`src/rtl/pixel_unpacker.sv`:
```
// Unpacks a 24-bit BGR byte stream carried in 32-bit words (4 pixels per 3 words)
// into one pixel per handshake, tracking x/y position and flagging framing errors.
module pixel_unpacker #(
  parameter int unsigned X_SIZE = 640,
  parameter int unsigned Y_SIZE = 480
) (
  input  logic        aclk,
  input  logic        aresetn,
  input  logic [31:0] in_stream_tdata,
  input  logic [3:0]  in_stream_tkeep,
  input  logic        in_stream_tlast,
  input  logic        in_stream_tuser,
  input  logic        in_stream_tvalid,
  output logic        in_stream_tready,
  output logic [7:0]  pix_r,
  output logic [7:0]  pix_g,
  output logic [7:0]  pix_b,
  output logic [9:0]  pix_x,
  output logic [8:0]  pix_y,
  output logic        pix_sof,
  output logic        pix_eol,
  output logic        pix_valid,
  input  logic        pix_ready,
  output logic        sof_err,
  output logic        eol_err,
  output logic [15:0] frame_count
);

  localparam int unsigned XW   = 10;
  localparam int unsigned YW   = 9;
  localparam int unsigned FCW  = 16;
  localparam int unsigned RGBW = 24;
  localparam int unsigned RESW = 16;

  localparam logic [XW-1:0] X_LAST = XW'(X_SIZE - 1);
  localparam logic [XW-1:0] X_PRE  = XW'(X_SIZE - 2);
  localparam logic [YW-1:0] Y_LAST = YW'(Y_SIZE - 1);

  typedef enum logic [1:0] {
    WAIT_SOF = 2'd0,
    RUN      = 2'd1,
    SECOND   = 2'd2
  } state_t;

  state_t          state;
  logic [1:0]      phase;
  logic [RESW-1:0] resid;
  logic [XW-1:0]   nx;
  logic [YW-1:0]   ny;
  logic [RGBW-1:0] sec_rgb;
  logic [XW-1:0]   sec_x;
  logic [YW-1:0]   sec_y;
  logic            sec_fend;
  logic            pix_fend;

  logic [7:0] b0, b1, b2, b3;
  logic       unused_tkeep;

  logic            word_accept;
  logic            at_frame_start;
  logic            start_new;
  logic            load_word;
  logic            sof_bad;
  logic            eol_exp;
  logic            eol_bad;
  logic [1:0]      eff_phase;
  logic [XW-1:0]   wx;
  logic [YW-1:0]   wy;
  logic            two_pix;
  logic            line_end;
  logic            frame_last;
  logic [RGBW-1:0] pix_a_rgb;
  logic [RESW-1:0] resid_nxt;
  logic [XW-1:0]   nx_nxt;
  logic [YW-1:0]   ny_nxt;
  logic [1:0]      phase_nxt;

  assign b0 = in_stream_tdata[7:0];
  assign b1 = in_stream_tdata[15:8];
  assign b2 = in_stream_tdata[23:16];
  assign b3 = in_stream_tdata[31:24];
  assign unused_tkeep = ^in_stream_tkeep;

  // A word is taken while hunting for SOF, or in RUN when the output slot frees up.
  assign in_stream_tready = aresetn &
                            ((state == WAIT_SOF) | ((state == RUN) & (~pix_valid | pix_ready)));

  // Decode of the incoming word: position, framing checks, pixel bytes, next position.
  always_comb begin
    word_accept    = in_stream_tvalid & in_stream_tready;
    at_frame_start = (nx == '0) && (ny == '0) && (phase == 2'd0);
    start_new      = (state == WAIT_SOF) || (in_stream_tuser && !at_frame_start);
    load_word      = word_accept && ((state == RUN) || in_stream_tuser);
    sof_bad        = (state == RUN) && (in_stream_tuser != at_frame_start);
    eol_exp        = (phase == 2'd2) && (nx == X_PRE);
    eol_bad        = (state == RUN) && (in_stream_tlast != eol_exp);
    eff_phase      = start_new ? 2'd0 : phase;
    wx             = start_new ? '0 : nx;
    wy             = start_new ? '0 : ny;
    two_pix        = (eff_phase == 2'd2);
    // A resync overrides any line-end handling on the same word.
    line_end       = !start_new && (in_stream_tlast || eol_exp);
    frame_last     = line_end && (wy == Y_LAST);
    pix_a_rgb      = '0;
    resid_nxt      = '0;
    nx_nxt         = nx;
    ny_nxt         = ny;
    phase_nxt      = phase;

    case (eff_phase)
      2'd0: begin
        pix_a_rgb = {b2, b1, b0};
        resid_nxt = {8'h00, b3};
      end
      2'd1: begin
        pix_a_rgb = {b1, b0, resid[7:0]};
        resid_nxt = {b3, b2};
      end
      default: begin
        pix_a_rgb = {b0, resid[15:8], resid[7:0]};
        resid_nxt = '0;
      end
    endcase

    if (line_end) begin
      nx_nxt    = '0;
      ny_nxt    = frame_last ? '0 : wy + YW'(1);
      phase_nxt = 2'd0;
      resid_nxt = '0;
    end else begin
      nx_nxt    = wx + (two_pix ? XW'(2) : XW'(1));
      ny_nxt    = wy;
      phase_nxt = two_pix ? 2'd0 : eff_phase + 2'd1;
    end
  end

  // State, position tracking and the single registered output stage.
  always_ff @(posedge aclk) begin
    if (!aresetn) begin
      state       <= WAIT_SOF;
      phase       <= 2'd0;
      resid       <= '0;
      nx          <= '0;
      ny          <= '0;
      sec_rgb     <= '0;
      sec_x       <= '0;
      sec_y       <= '0;
      sec_fend    <= 1'b0;
      pix_r       <= '0;
      pix_g       <= '0;
      pix_b       <= '0;
      pix_x       <= '0;
      pix_y       <= '0;
      pix_sof     <= 1'b0;
      pix_eol     <= 1'b0;
      pix_fend    <= 1'b0;
      pix_valid   <= 1'b0;
      sof_err     <= 1'b0;
      eol_err     <= 1'b0;
      frame_count <= '0;
    end else begin
      sof_err <= load_word & sof_bad;
      eol_err <= load_word & eol_bad;

      // The frame is counted when its final pixel leaves the block.
      if (pix_valid && pix_ready && pix_fend) begin
        frame_count <= frame_count + FCW'(1);
      end

      if (load_word) begin
        {pix_r, pix_g, pix_b} <= pix_a_rgb;
        pix_x     <= wx;
        pix_y     <= wy;
        pix_sof   <= (wx == '0) && (wy == '0);
        pix_eol   <= (wx == X_LAST);
        pix_fend  <= frame_last && !two_pix;
        pix_valid <= 1'b1;
        phase     <= phase_nxt;
        resid     <= resid_nxt;
        nx        <= nx_nxt;
        ny        <= ny_nxt;
        sec_rgb   <= {b3, b2, b1};
        sec_x     <= wx + XW'(1);
        sec_y     <= wy;
        sec_fend  <= frame_last;
        state     <= two_pix ? SECOND : RUN;
      end else if ((state == SECOND) && pix_ready) begin
        {pix_r, pix_g, pix_b} <= sec_rgb;
        pix_x     <= sec_x;
        pix_y     <= sec_y;
        pix_sof   <= 1'b0;
        pix_eol   <= (sec_x == X_LAST);
        pix_fend  <= sec_fend;
        pix_valid <= 1'b1;
        state     <= RUN;
      end else if (pix_ready) begin
        pix_valid <= 1'b0;
      end
    end
  end

endmodule
```
`config.mk`:
```
export PLATFORM = ihp-sg13g2
export DESIGN_NAME = pixel_unpacker
export DESIGN_NICKNAME = d
export VERILOG_FILES = /design/src/rtl/pixel_unpacker.sv
export SDC_FILE = /design/constraint.sdc
export NUM_CORES = 1
export LEC_CHECK = 0
export ABC_AREA = 1
export CAP_MARGIN = 20
export CORE_MARGIN = 35
export CORE_UTILIZATION = 45
export CTS_CLUSTER_DIAMETER = 120
export DETAILED_ROUTE_END_ITERATION = 16
export DONT_BUFFER_PORTS = 1
export HOLD_SLACK_MARGIN = 0.12
export PLACE_DENSITY = 0.64
export SLEW_MARGIN = 20
export SYNTH_ARGS = -nofsm -noshare
export SYNTH_HDL_FRONTEND = slang
export SYNTH_SLANG_ARGS = --single-unit
```
`constraint.sdc`:
```
create_clock -name aclk -period 1.85 [get_ports aclk]
set_input_delay 0.185 -clock aclk [delete_from_list [all_inputs] [get_ports aclk]]
set_output_delay 0.185 -clock aclk [all_outputs]
set_load 0.03 [all_outputs]
```
# Word-level counts from Yosys, hierarchy flattened

Cells that the tools add are included.

Reductions and logical operators: 29
Multipliers: 0
$lt $le $gt $ge: 0
Bitwise gates (word level): 8
Eq/ne operators: 11
Multiplexer cells: 34
Div/mod/pow operators: 0
Add/sub/neg operators: 5
Shifts and indexed selects: 0

Operator list:

| cell                                                | number |
|---|---|
| 2-to-1 mux 8 bit                                    | 6 |
| case mux 24 bit (2 select lines)                    | 1 |
| 2-to-1 mux 9 bit                                    | 5 |
| 2-to-1 mux 10 bit                                   | 4 |
| case mux 16 bit (2 select lines)                    | 1 |
| equality test 10 bit, second input constant         | 3 |
| logical NOT 10 bit                                  | 2 |
| logical NOT 9 bit                                   | 2 |
| adder 16 x 1 -> 16 bit, second input constant       | 1 |
| 2-to-1 mux 16 bit                                   | 1 |
| logical AND 1 bit                                   | 14 |
| 2-to-1 mux 2 bit                                    | 7 |
| adder 10 x 1 -> 10 bit, second input constant       | 1 |
| adder 10 x 2 -> 10 bit                              | 1 |
| adder 9 x 1 -> 9 bit, second input constant         | 1 |
| equality test 9 bit, second input constant          | 1 |
| 2-to-1 mux 1 bit                                    | 9 |
| equality test 2 bit, second input constant          | 3 |
| logical NOT 2 bit                                   | 3 |
| bitwise AND 1 bit                                   | 5 |
| equality test 2 x 1 -> 1 bit, second input constant | 2 |
| logical NOT 1 bit                                   | 3 |
| logical OR 1 bit                                    | 3 |
| nonzero test 3 bit                                  | 1 |
| 5 further kinds                                     | 7 |

Bits in read-only memories: 0
Input port bits: 42
Latch bits: 0
Memories kept: 0
Word-level logic and storage cells: 108
Memory bits (writable): 0
Flip-flop bits (word level): 148
Output and inout bits: 65

# Longest topological paths before layout

Gate-level depths: netlist of run 1.

Depth after elaboration: 11
Gate-level depth with buffers: 17
Depth with buffers taken out: 17

# Worst setup path after synthesis of run 1

Ideal clock, no wire load.

Path type: register -> register
Start point: register pix_valid
End point: register pix_eol
Buffers on the path: 1
Setup time: 0.128 ns
Arrival time: 1.586 ns
Period minus slack after synthesis: 1.714 ns
Data required time: 1.722 ns
Cell stages (with the launch flop): 13
Setup slack: 0.136 ns
Cells stage by stage: dfrbpq_1 nand2b_1 nor2_1 nor3_1 nand2_1 nor2_1 inv_2 buf_2 nor2_1 a21oi_1 nor4_1 nand4_1 a21oi_1

Word-level cells in the longest chain between the ends: 8
Elaborated cells on any way between the ends: 9
Classes of those cells: mux (1); bitwise (6); reduce/logical (2)

Ends and longest elaborated chain:

| element                                                | RTL line | text |
|---|---|---|
| start, declared                                        | 22       | `output logic pix_valid,` |
| start signal, assigned                                 | 157      | `pix_valid <= 1'b0;` |
| start signal, assigned                                 | 177      | `pix_valid <= 1'b1;` |
| start signal, assigned                                 | 194      | `pix_valid <= 1'b1;` |
| NOT 1 bit (*)                                          | 86       | `((state == WAIT_SOF) \| ((state == RUN) & (~pix_valid \| pix_ready)));` |
| OR 1 bit (*)                                           | 86       |  |
| bitwise AND 1 bit (*)                                  | 86       |  |
| OR 1 bit (*)                                           | 86       |  |
| bitwise AND 1 bit (*)                                  | 85       | `assign in_stream_tready = aresetn &` |
| net in_stream_tready                                   | 14       | `output logic in_stream_tready,` |
| bitwise AND 1 bit (*)                                  | 90       | `word_accept = in_stream_tvalid & in_stream_tready;` |
| logical AND 1 bit (*)                                  | 93       | `load_word = word_accept && ((state == RUN) \|\| in_stream_tuser);` |
| 2-to-1 mux 1 bit or nonzero test 2 bit (tied branches) | -        |  |
| end signal, assigned                                   | 175      | `pix_eol <= (wx == X_LAST);` |
| end signal, assigned                                   | 192      | `pix_eol <= (sec_x == X_LAST);` |
| end, declared                                          | 21       | `output logic pix_eol,` |

Mark *: on every way through the listed nets, which the timed path passes. The rest lies on a longest branch.
A chain may end at the register's enable or synchronous reset.

# Worst setup path in the final report of run 1

Start point: register nx[7]
End point: register sof_err

Word-level cells in the longest chain between the ends: 6

Ends and longest elaborated chain:

| element                         | RTL line | text |
|---|---|---|
| start, declared                 | 48       | `logic [XW-1:0] nx;` |
| start signal, assigned          | 180      | `nx <= nx_nxt;` |
| logical NOT 10 bit              | 91       | `at_frame_start = (nx == '0) && (ny == '0) && (phase == 2'd0);` |
| logical AND 1 bit (2 in series) | 91       |  |
| inequality test 1 bit           | 94       | `sof_bad = (state == RUN) && (in_stream_tuser != at_frame_start);` |
| logical AND 1 bit               | 94       |  |
| bitwise AND 1 bit               | 162      | `sof_err <= load_word & sof_bad;` |
| end signal, assigned            | 162      |  |
| end, declared                   | 24       | `output logic sof_err,` |

No other way between the ends.

==> results.md, run 1 <==
* Status: finished with violations
* Failing checks: fanout limit, setup timing
* Fmax at roughly 520 MHz
* DR vias at just over 7000
* Well Taps at 0
* Metal3 Wirelength at about 14000 um
* R2R setup slack at -0.09 ns
* Maxcap violations at 0
* CTS Buffer Depth at 3
* Crit-path max FO at 3
* Port bufs at 0
* Remaining Overflow, GRT at 0
* Clk sink count at roughly 150
* Largest net degree at the start of global routing at 54
* Register bit count reported by yosys at approximately 150
* Reg2reg start: nx[7]$_SDFFE_PN0P_
* Hold path start: in_stream_tdata[1]
* Routed WL at around 32000 um
* Fin. max-slew vios at 0
* Max-fanout violation count at 1
* Starting Density at 46.37%
* Critical path launch point type: flip-flop
* Worst-margin pin slew at between 0.2 and 0.25 ns
* Die Area at between 60000 and 70000 um2
* Post-route DRC at 0
* Mean post-synth cell area at ~15 um2
* Die W at 245.2 um
* IO Count at 107
* TritonCTS buffer count at around 50
* Cell area after synthesis at approximately 14000 um2
* Row cnt at 45
* Final setup viols at 1
* RSZ-0062 raised after global routing: yes
* TritonRoute pass-1 iters at 5
* Static leakage at 843.3 nW
* Vias per cell at 5.533
* Ratio of cells with drive above 1 in the final layout at 12.81%
* DRT iter0 DRCs at 414
* Mapped Cells at between 900 and 1000
* Sequential cell area fraction in the yosys report at a little over half
* Fin crit period at just under 2 ns
* Critical path class: flip-flop to flip-flop
* DP HPWL at around 24000 um
* Worst min path class: input port to flip-flop
* GR Util All Layers at between 6 and 7%
* Clk_skew at approximately 0.0060 ns
* Hold-critical path depth at 4
* Metal2 Wirelength at between 15000 and 20000 um
* Min setup slack post-route at -0.08715 ns
* VDD IR max at 11.73 mV
* Min-Delay Endpoint: pix_b[1]$_SDFFE_PN0P_
* TritonCTS clock tree: built
* Setup TNS Final at -0.08715 ns
* Capturing element type of the critical path: flip-flop
* Nets at around 1300
* Fin. Hold Viols at 0
* H-tree Lvls at 5
* Layout Cell Area excl Fill at ~18000 um2
* Clock latency on the worst-skew pair at 0.37 ns
* Worst r2r dst: sof_err$_SDFF_PN0_
* Warning count from the yosys run at 1
* Worst-path clk slew at 0.03 ns
* Arr. time, crit path at approximately 2.2 ns
* Routed len/inst at 25.25 um
* Period utilization at 104.7%
* N_diodes at 0
* Layout area overhead at 29.88%
* Pwr dens at 486.1 nW/um2
* Antenna violations before repair at 0
* Worst slack at placement at 0.03530 ns
* Max-slew headroom at just over 90%
* Data required time of the worst path at 2.08 ns
* Synth unique cells at 34
* First-pass GRT wire length at about 47000 um
* Post-route insts no fill at 1272
* Die H at roughly 250 um
* Synth Flop Type: dfrbpq_1
* Fillers at between 1500 and 2000
* Vias in the first global route at between 6000 and 7000
* Metal4 WL post-DR at 1238 um
* RePlAce Congestion at between 0.5 and 0.6
* Post-Place Cells at 1123
* Cell Area, Placed at between 15000 and 20000 um2
* Reg2Reg Depth at 21
* Clk root buf: buf_8
* Core Region at 29800 um2
* ANT nets after route at 0
[per-stage QoR]
stage / power (W) / utilization, % / hold WS [ns]
final: 0.008725 / 60.23 / 0.1272
after global routing: 0.008970 / 60.23 / 0.1261
after CTS: 0.008694 / 58.35 / 0.1212
after detailed placement: 0.004907 / 51.17 / 0.2938
after global placement: 0.004902 / 51.17 / 0.2896
after floorplan: 0.004808 / - / 0.2761
[worst max-delay path: stages, from the launching register on]
cell and delay [ns]:
dfrbpq_2 0.19, nor2_2 0.08, nand2_2 0.07, nor2_2 0.07, nand3_1 0.12, buf_1 0.10, buf_1 0.06, buf_1 0.07
buf_1 0.08, buf_1 0.07, buf_1 0.06, buf_1 0.06, buf_1 0.06, buf_1 0.07, buf_1 0.07, buf_1 0.07
buf_1 0.07, buf_1 0.07, buf_1 0.08, buf_1 0.08, or2_1 0.12, a21oi_2 0.08
[layout by cell type (no fill, tap or decap), types with 6 or more instances in the layout]
master and count:
buf_2 20, nor2_2 21, nand3_1 40, nor3_2 7, nor3_1 21, nand2_2 23
inv_1 82, a21oi_1 132, and2_1 8, dfrbpq_1 140, nor2_1 73, dfrbpq_2 8
nand4_1 6, nand2_1 151, dlygate4sd3_1 36, nor2b_1 11, buf_16 16, nor2b_2 12
a21oi_2 7, nand2b_1 15, tiehi 148, buf_1 141, a22oi_1 25, inv_2 7
buf_8 36, o21ai_1 67
[report_power, final]
part,switching [W],internal [W]
sequential,0.0000874,0.00446
clock,0.00114,0.00258
combinational,0.000279,0.000172
[layer usage]
| metal | part of all wire [%] | vias up | GRT usage (%) |
|---|---|---|---|
| Metal5 | 0.11 | - | 0 |
| Metal4 | 3.9 | 3 | 0.09834 |
| Metal3 | 43 | 175 | 10.66 |
| Metal2 | 53 | 3148 | 16.70 |
| Metal1 | - | 3712 | - |
[worst max-delay path by stage]
stage / cells past startpoint / end / start / slack (ns)
2_1_floorplan: 12 / pix_eol$_SDFFE_PN0P_ / pix_valid$_SDFFE_PN0P_ / 0.14
3_3_place_gp: 12 / resid[9]$_SDFFE_PN0P_ / state[0]$_SDFFE_PN0P_ / 0.1
3_5_place_dp: 13 / pix_eol$_SDFFE_PN0P_ / nx[6]$_SDFFE_PN0P_ / 0.04
4_1_cts: 13 / pix_eol$_SDFFE_PN0P_ / nx[6]$_SDFFE_PN0P_ / 0.02
5_1_grt: 21 / sof_err$_SDFF_PN0_ / nx[7]$_SDFFE_PN0P_ / -0.19
6_report: 21 / sof_err$_SDFF_PN0_ / nx[7]$_SDFFE_PN0P_ / -0.09
[area by class of cell]
type | count | area, um2 | area share, %
sequential | 148 | 7265 | 40.47
multi-input combinational | 633 | 5677 | 31.63
timing repair buffer | 204 | 1921 | 10.70
clock inverter | 12 | 65.32 | 0.3639
tie | 148 | 1074 | 5.984
inverter | 78 | 442.7 | 2.466
clock buffer | 49 | 1504 | 8.380
[Yosys cell counts (19+ instances only)]
| library cell | number | area (um2) |
|---|---|---|
| nand2_1 | 154 | 1118 |
| dfrbpq_1 | 148 | 7250 |
| a21oi_1 | 136 | 1234 |
| nor2_1 | 80 | 580.6 |
| inv_1 | 72 | 391.9 |
| o21ai_1 | 67 | 607.8 |
| nand3_1 | 40 | 362.9 |
| buf_1 | 30 | 217.7 |
| a22oi_1 | 25 | 271.2 |
| nor3_1 | 23 | 208.7 |
| nand2_2 | 20 | 217.7 |
| buf_2 | 19 | 172.4 |
[kinds of logic (layout without fill, tap and decap cells)]
group / Yosys count / after routing / synth area share (%)
buffers and inverters: 133 / 343 / 6.959
xor gates and xnor gates: 1 / 1 / 0.1050
AOI/OAI and AO/OA: 237 / 237 / 16.19
and+or+nand+nor: 393 / 393 / 23.96
DFF: 148 / 148 / 52.47
muxes: 2 / 2 / 0.2626
other: 1 / 148 / 0.05252
[flip-flops by register name (all words and copies together), names as in the netlist, 9 cells and up]
name and count:
frame_count 16, nx 10, ny 9, pix_x 10, pix_y 9, resid 16, sec_rgb 24, sec_x 10
sec_y 9
[timing repair]
item / in CTS / in global routing
endpoints found under the hold margin: 105 / 1
hold buffers: 35 / 1
setup endpoints to repair: 0 / 51
setup buffers: 0 / 43
resized for setup: 0 / 46
No activity file was read; power rests on OpenSTA's default activity.
==> run 2: changes to the inputs <==
Settings changed: CORE_ASPECT_RATIO from default to 0.5, REMOVE_ABC_BUFFERS from default to 1.
==> run 2 against run 1 <==
Against the previous run:
- the run ends with fanout limit unresolved
- non-clock buffer count is 11 higher
- worst setup slack gained 0.099 ns
- sequential share of layout area hardly changed
- hold slack improved by 0.0052 ns
- largest cell class unchanged
- largest power group unchanged
==> results.md, run 2 (synthesis results as in run 1) <==
* Most flops, register: sec_rgb
* GR Util All Layers at between 6 and 7%
* Worst-margin pin slew at around 0.34 ns
* ANT nets after route at 0
* Row cnt at 32
* Failing checks: fanout limit
* H-tree Lvls at 5
* Vias in the first global route at about 7000
* TritonCTS buffer count at 49
* Metal4 WL post-DR at between 900 and 1000 um
* Final setup viols at 0
* Die H at a little under 200 um
* Post-route DRC at 0
* Die W at approximately 320 um
* VDD IR max at between 7 and 8 mV
* IO Count at about 110
* Largest registers: sec_rgb (24), frame_count (16), resid (16)
* Max reg flops at 24
* Static leakage at between 800 and 900 nW
* Metal3 Wirelength at 12810 um
* DR vias at roughly 7000
* Max-slew headroom at 86.34%
* Layout area overhead at 30.00%
* Fin. Hold Viols at 0
* Worst slack at placement at ~0.09 ns
* Fmax at around 540 MHz
* Status: finished with violations
* Nets at approximately 1300
* Critical path launch point type: flip-flop
* Ratio of cells with drive above 1 in the final layout at between 10% and 20%
* Core Region at roughly 30000 um2
* TritonCTS clock tree: built
* Data required time of the worst path at roughly 2.1 ns
* Post-route insts no fill at around 1300
* Clk root buf: buf_8
* Hold slack at 0.1324 ns
* Reg2Reg Depth at 21
* Well Taps at 0
* Arr. time, crit path at roughly 2.1 ns
* Worst min path class: input port to flip-flop
* Clk sink count at 148
* Critical path class: flip-flop to flip-flop
* Starting Density at 46.13%
* Port bufs at 0
* Antenna violations before repair at 0
* Hold-critical path depth at 4
* RSZ-0062 raised after global routing: yes
* Maxcap violations at 0
* First-pass GRT wire length at 46340 um
* Period utilization at between 90 and 100%
* Post-Place Cells at 1124
* Pwr dens at between 400 and 500 nW/um2
* Max-fanout violation count at 1
* Remaining Overflow, GRT at 0
* Most common cell after layout, fill and taps aside: buf_1
* Die Area at around 60000 um2
* Metal2 Wirelength at 17410 um
* Min setup slack post-route at around 0.012 ns
* Vias per cell at approximately 5.5
* Fin crit period at about 1.8 ns
* TritonRoute pass-1 iters at 5
* Fillers at ~1600
* Clock latency on the worst-skew pair at approximately 0.37 ns
* Largest net degree at the start of global routing at 54
* Routed len/inst at between 20 and 25 um
* Crit-path max FO at 4
* Capturing element type of the critical path: flip-flop
* Routed WL at between 30000 and 40000 um
* DRT iter0 DRCs at between 300 and 400
* Most frequent cells in the layout: buf_1 (155), nand2_1 (148), tiehi (148), dfrbpq_1 (140), a21oi_1 (134)
* Fin. max-slew vios at 0
* Worst-path clk slew at 0.02 ns
* Clk_skew at slightly above 0.007 ns
* DP HPWL at ~23000 um
* CTS Buffer Depth at 3
* N_diodes at 0
* RePlAce Congestion at 0.4878
## run 2: path summary, 6_finish.rpt
kind,start,end,slack [ns]
setup / recovery,nx[8]$_SDFFE_PN0P_,sof_err$_SDFF_PN0_,0.01
hold reg to reg,pix_fend$_SDFFE_PN0P_,pix_fend$_SDFFE_PN0P_,0.30
hold / removal,in_stream_tdata[9],pix_r[1]$_SDFFE_PN0P_,0.13
setup reg to reg,nx[8]$_SDFFE_PN0P_,sof_err$_SDFF_PN0_,0.01
## run 2: cell type report
| type | instances | area (um2) | share of cell area (%) |
|---|---|---|---|
| tie cells | 148 | 1074 | 5.979 |
| flip-flops and latches | 148 | 7265 | 40.44 |
| multi-input cells | 633 | 5652 | 31.46 |
| clock buffers | 49 | 1504 | 8.372 |
| repair buffers | 215 | 1970 | 10.97 |
| clock inverters | 12 | 65.32 | 0.3636 |
| inverters | 78 | 435.5 | 2.424 |
## run 2: report_power, final
| part | switching, W | internal (W) | total (W) |
|---|---|---|---|
| clock network | 0.00113 | 0.00258 | 0.00371 |
| registers | 0.0000816 | 0.00446 | 0.00454 |
| logic | 0.000268 | 0.000165 | 0.000434 |
| total | 0.00148 | 0.00721 | 0.00869 |
## run 2: critical path: stages (launching register included)
cell,delay [ns]
dfrbpq_2,0.19
nor2_2,0.09
nand2_2,0.07
nor2_2,0.07
nand3_1,0.12
nand2_2,0.08
buf_1,0.08
buf_1,0.07
buf_1,0.07
buf_1,0.07
buf_1,0.06
buf_1,0.06
buf_1,0.07
buf_1,0.07
buf_1,0.08
buf_1,0.08
buf_1,0.08
buf_1,0.07
buf_1,0.07
buf_1,0.06
buf_1,0.07
a21oi_2,0.05
## run 2: per-stage QoR
step	TNS (ns)	util, %	cell area (um2)	total power, W
3_5_place_dp	0	50.87	15240	0.004889
2_1_floorplan	-408.71	-	14360	0.004778
4_1_cts	0	58.18	17430	0.008680
5_1_grt	-0.3446	59.97	17970	0.008944
3_3_place_gp	0	50.87	15240	0.004882
6_report	0	59.97	17970	0.008688
## run 2: layer usage
| metal | share of wire, % | vias up | track usage, % |
|---|---|---|---|
| Metal4 | 2.9 | 4 | 0.1194 |
| Metal5 | 0.055 | - | 0 |
| Metal3 | 41 | 162 | 9.857 |
| Metal1 | - | 3734 | - |
| Metal2 | 56 | 3109 | 16.03 |
## run 2: repair_timing
action / in CTS / in global routing
hold buffers: 38 / 0
setup buffers: 0 / 52
endpoints found under the hold margin: 103 / 0
endpoints found under the setup margin: 0 / 56
resized for setup: 0 / 35
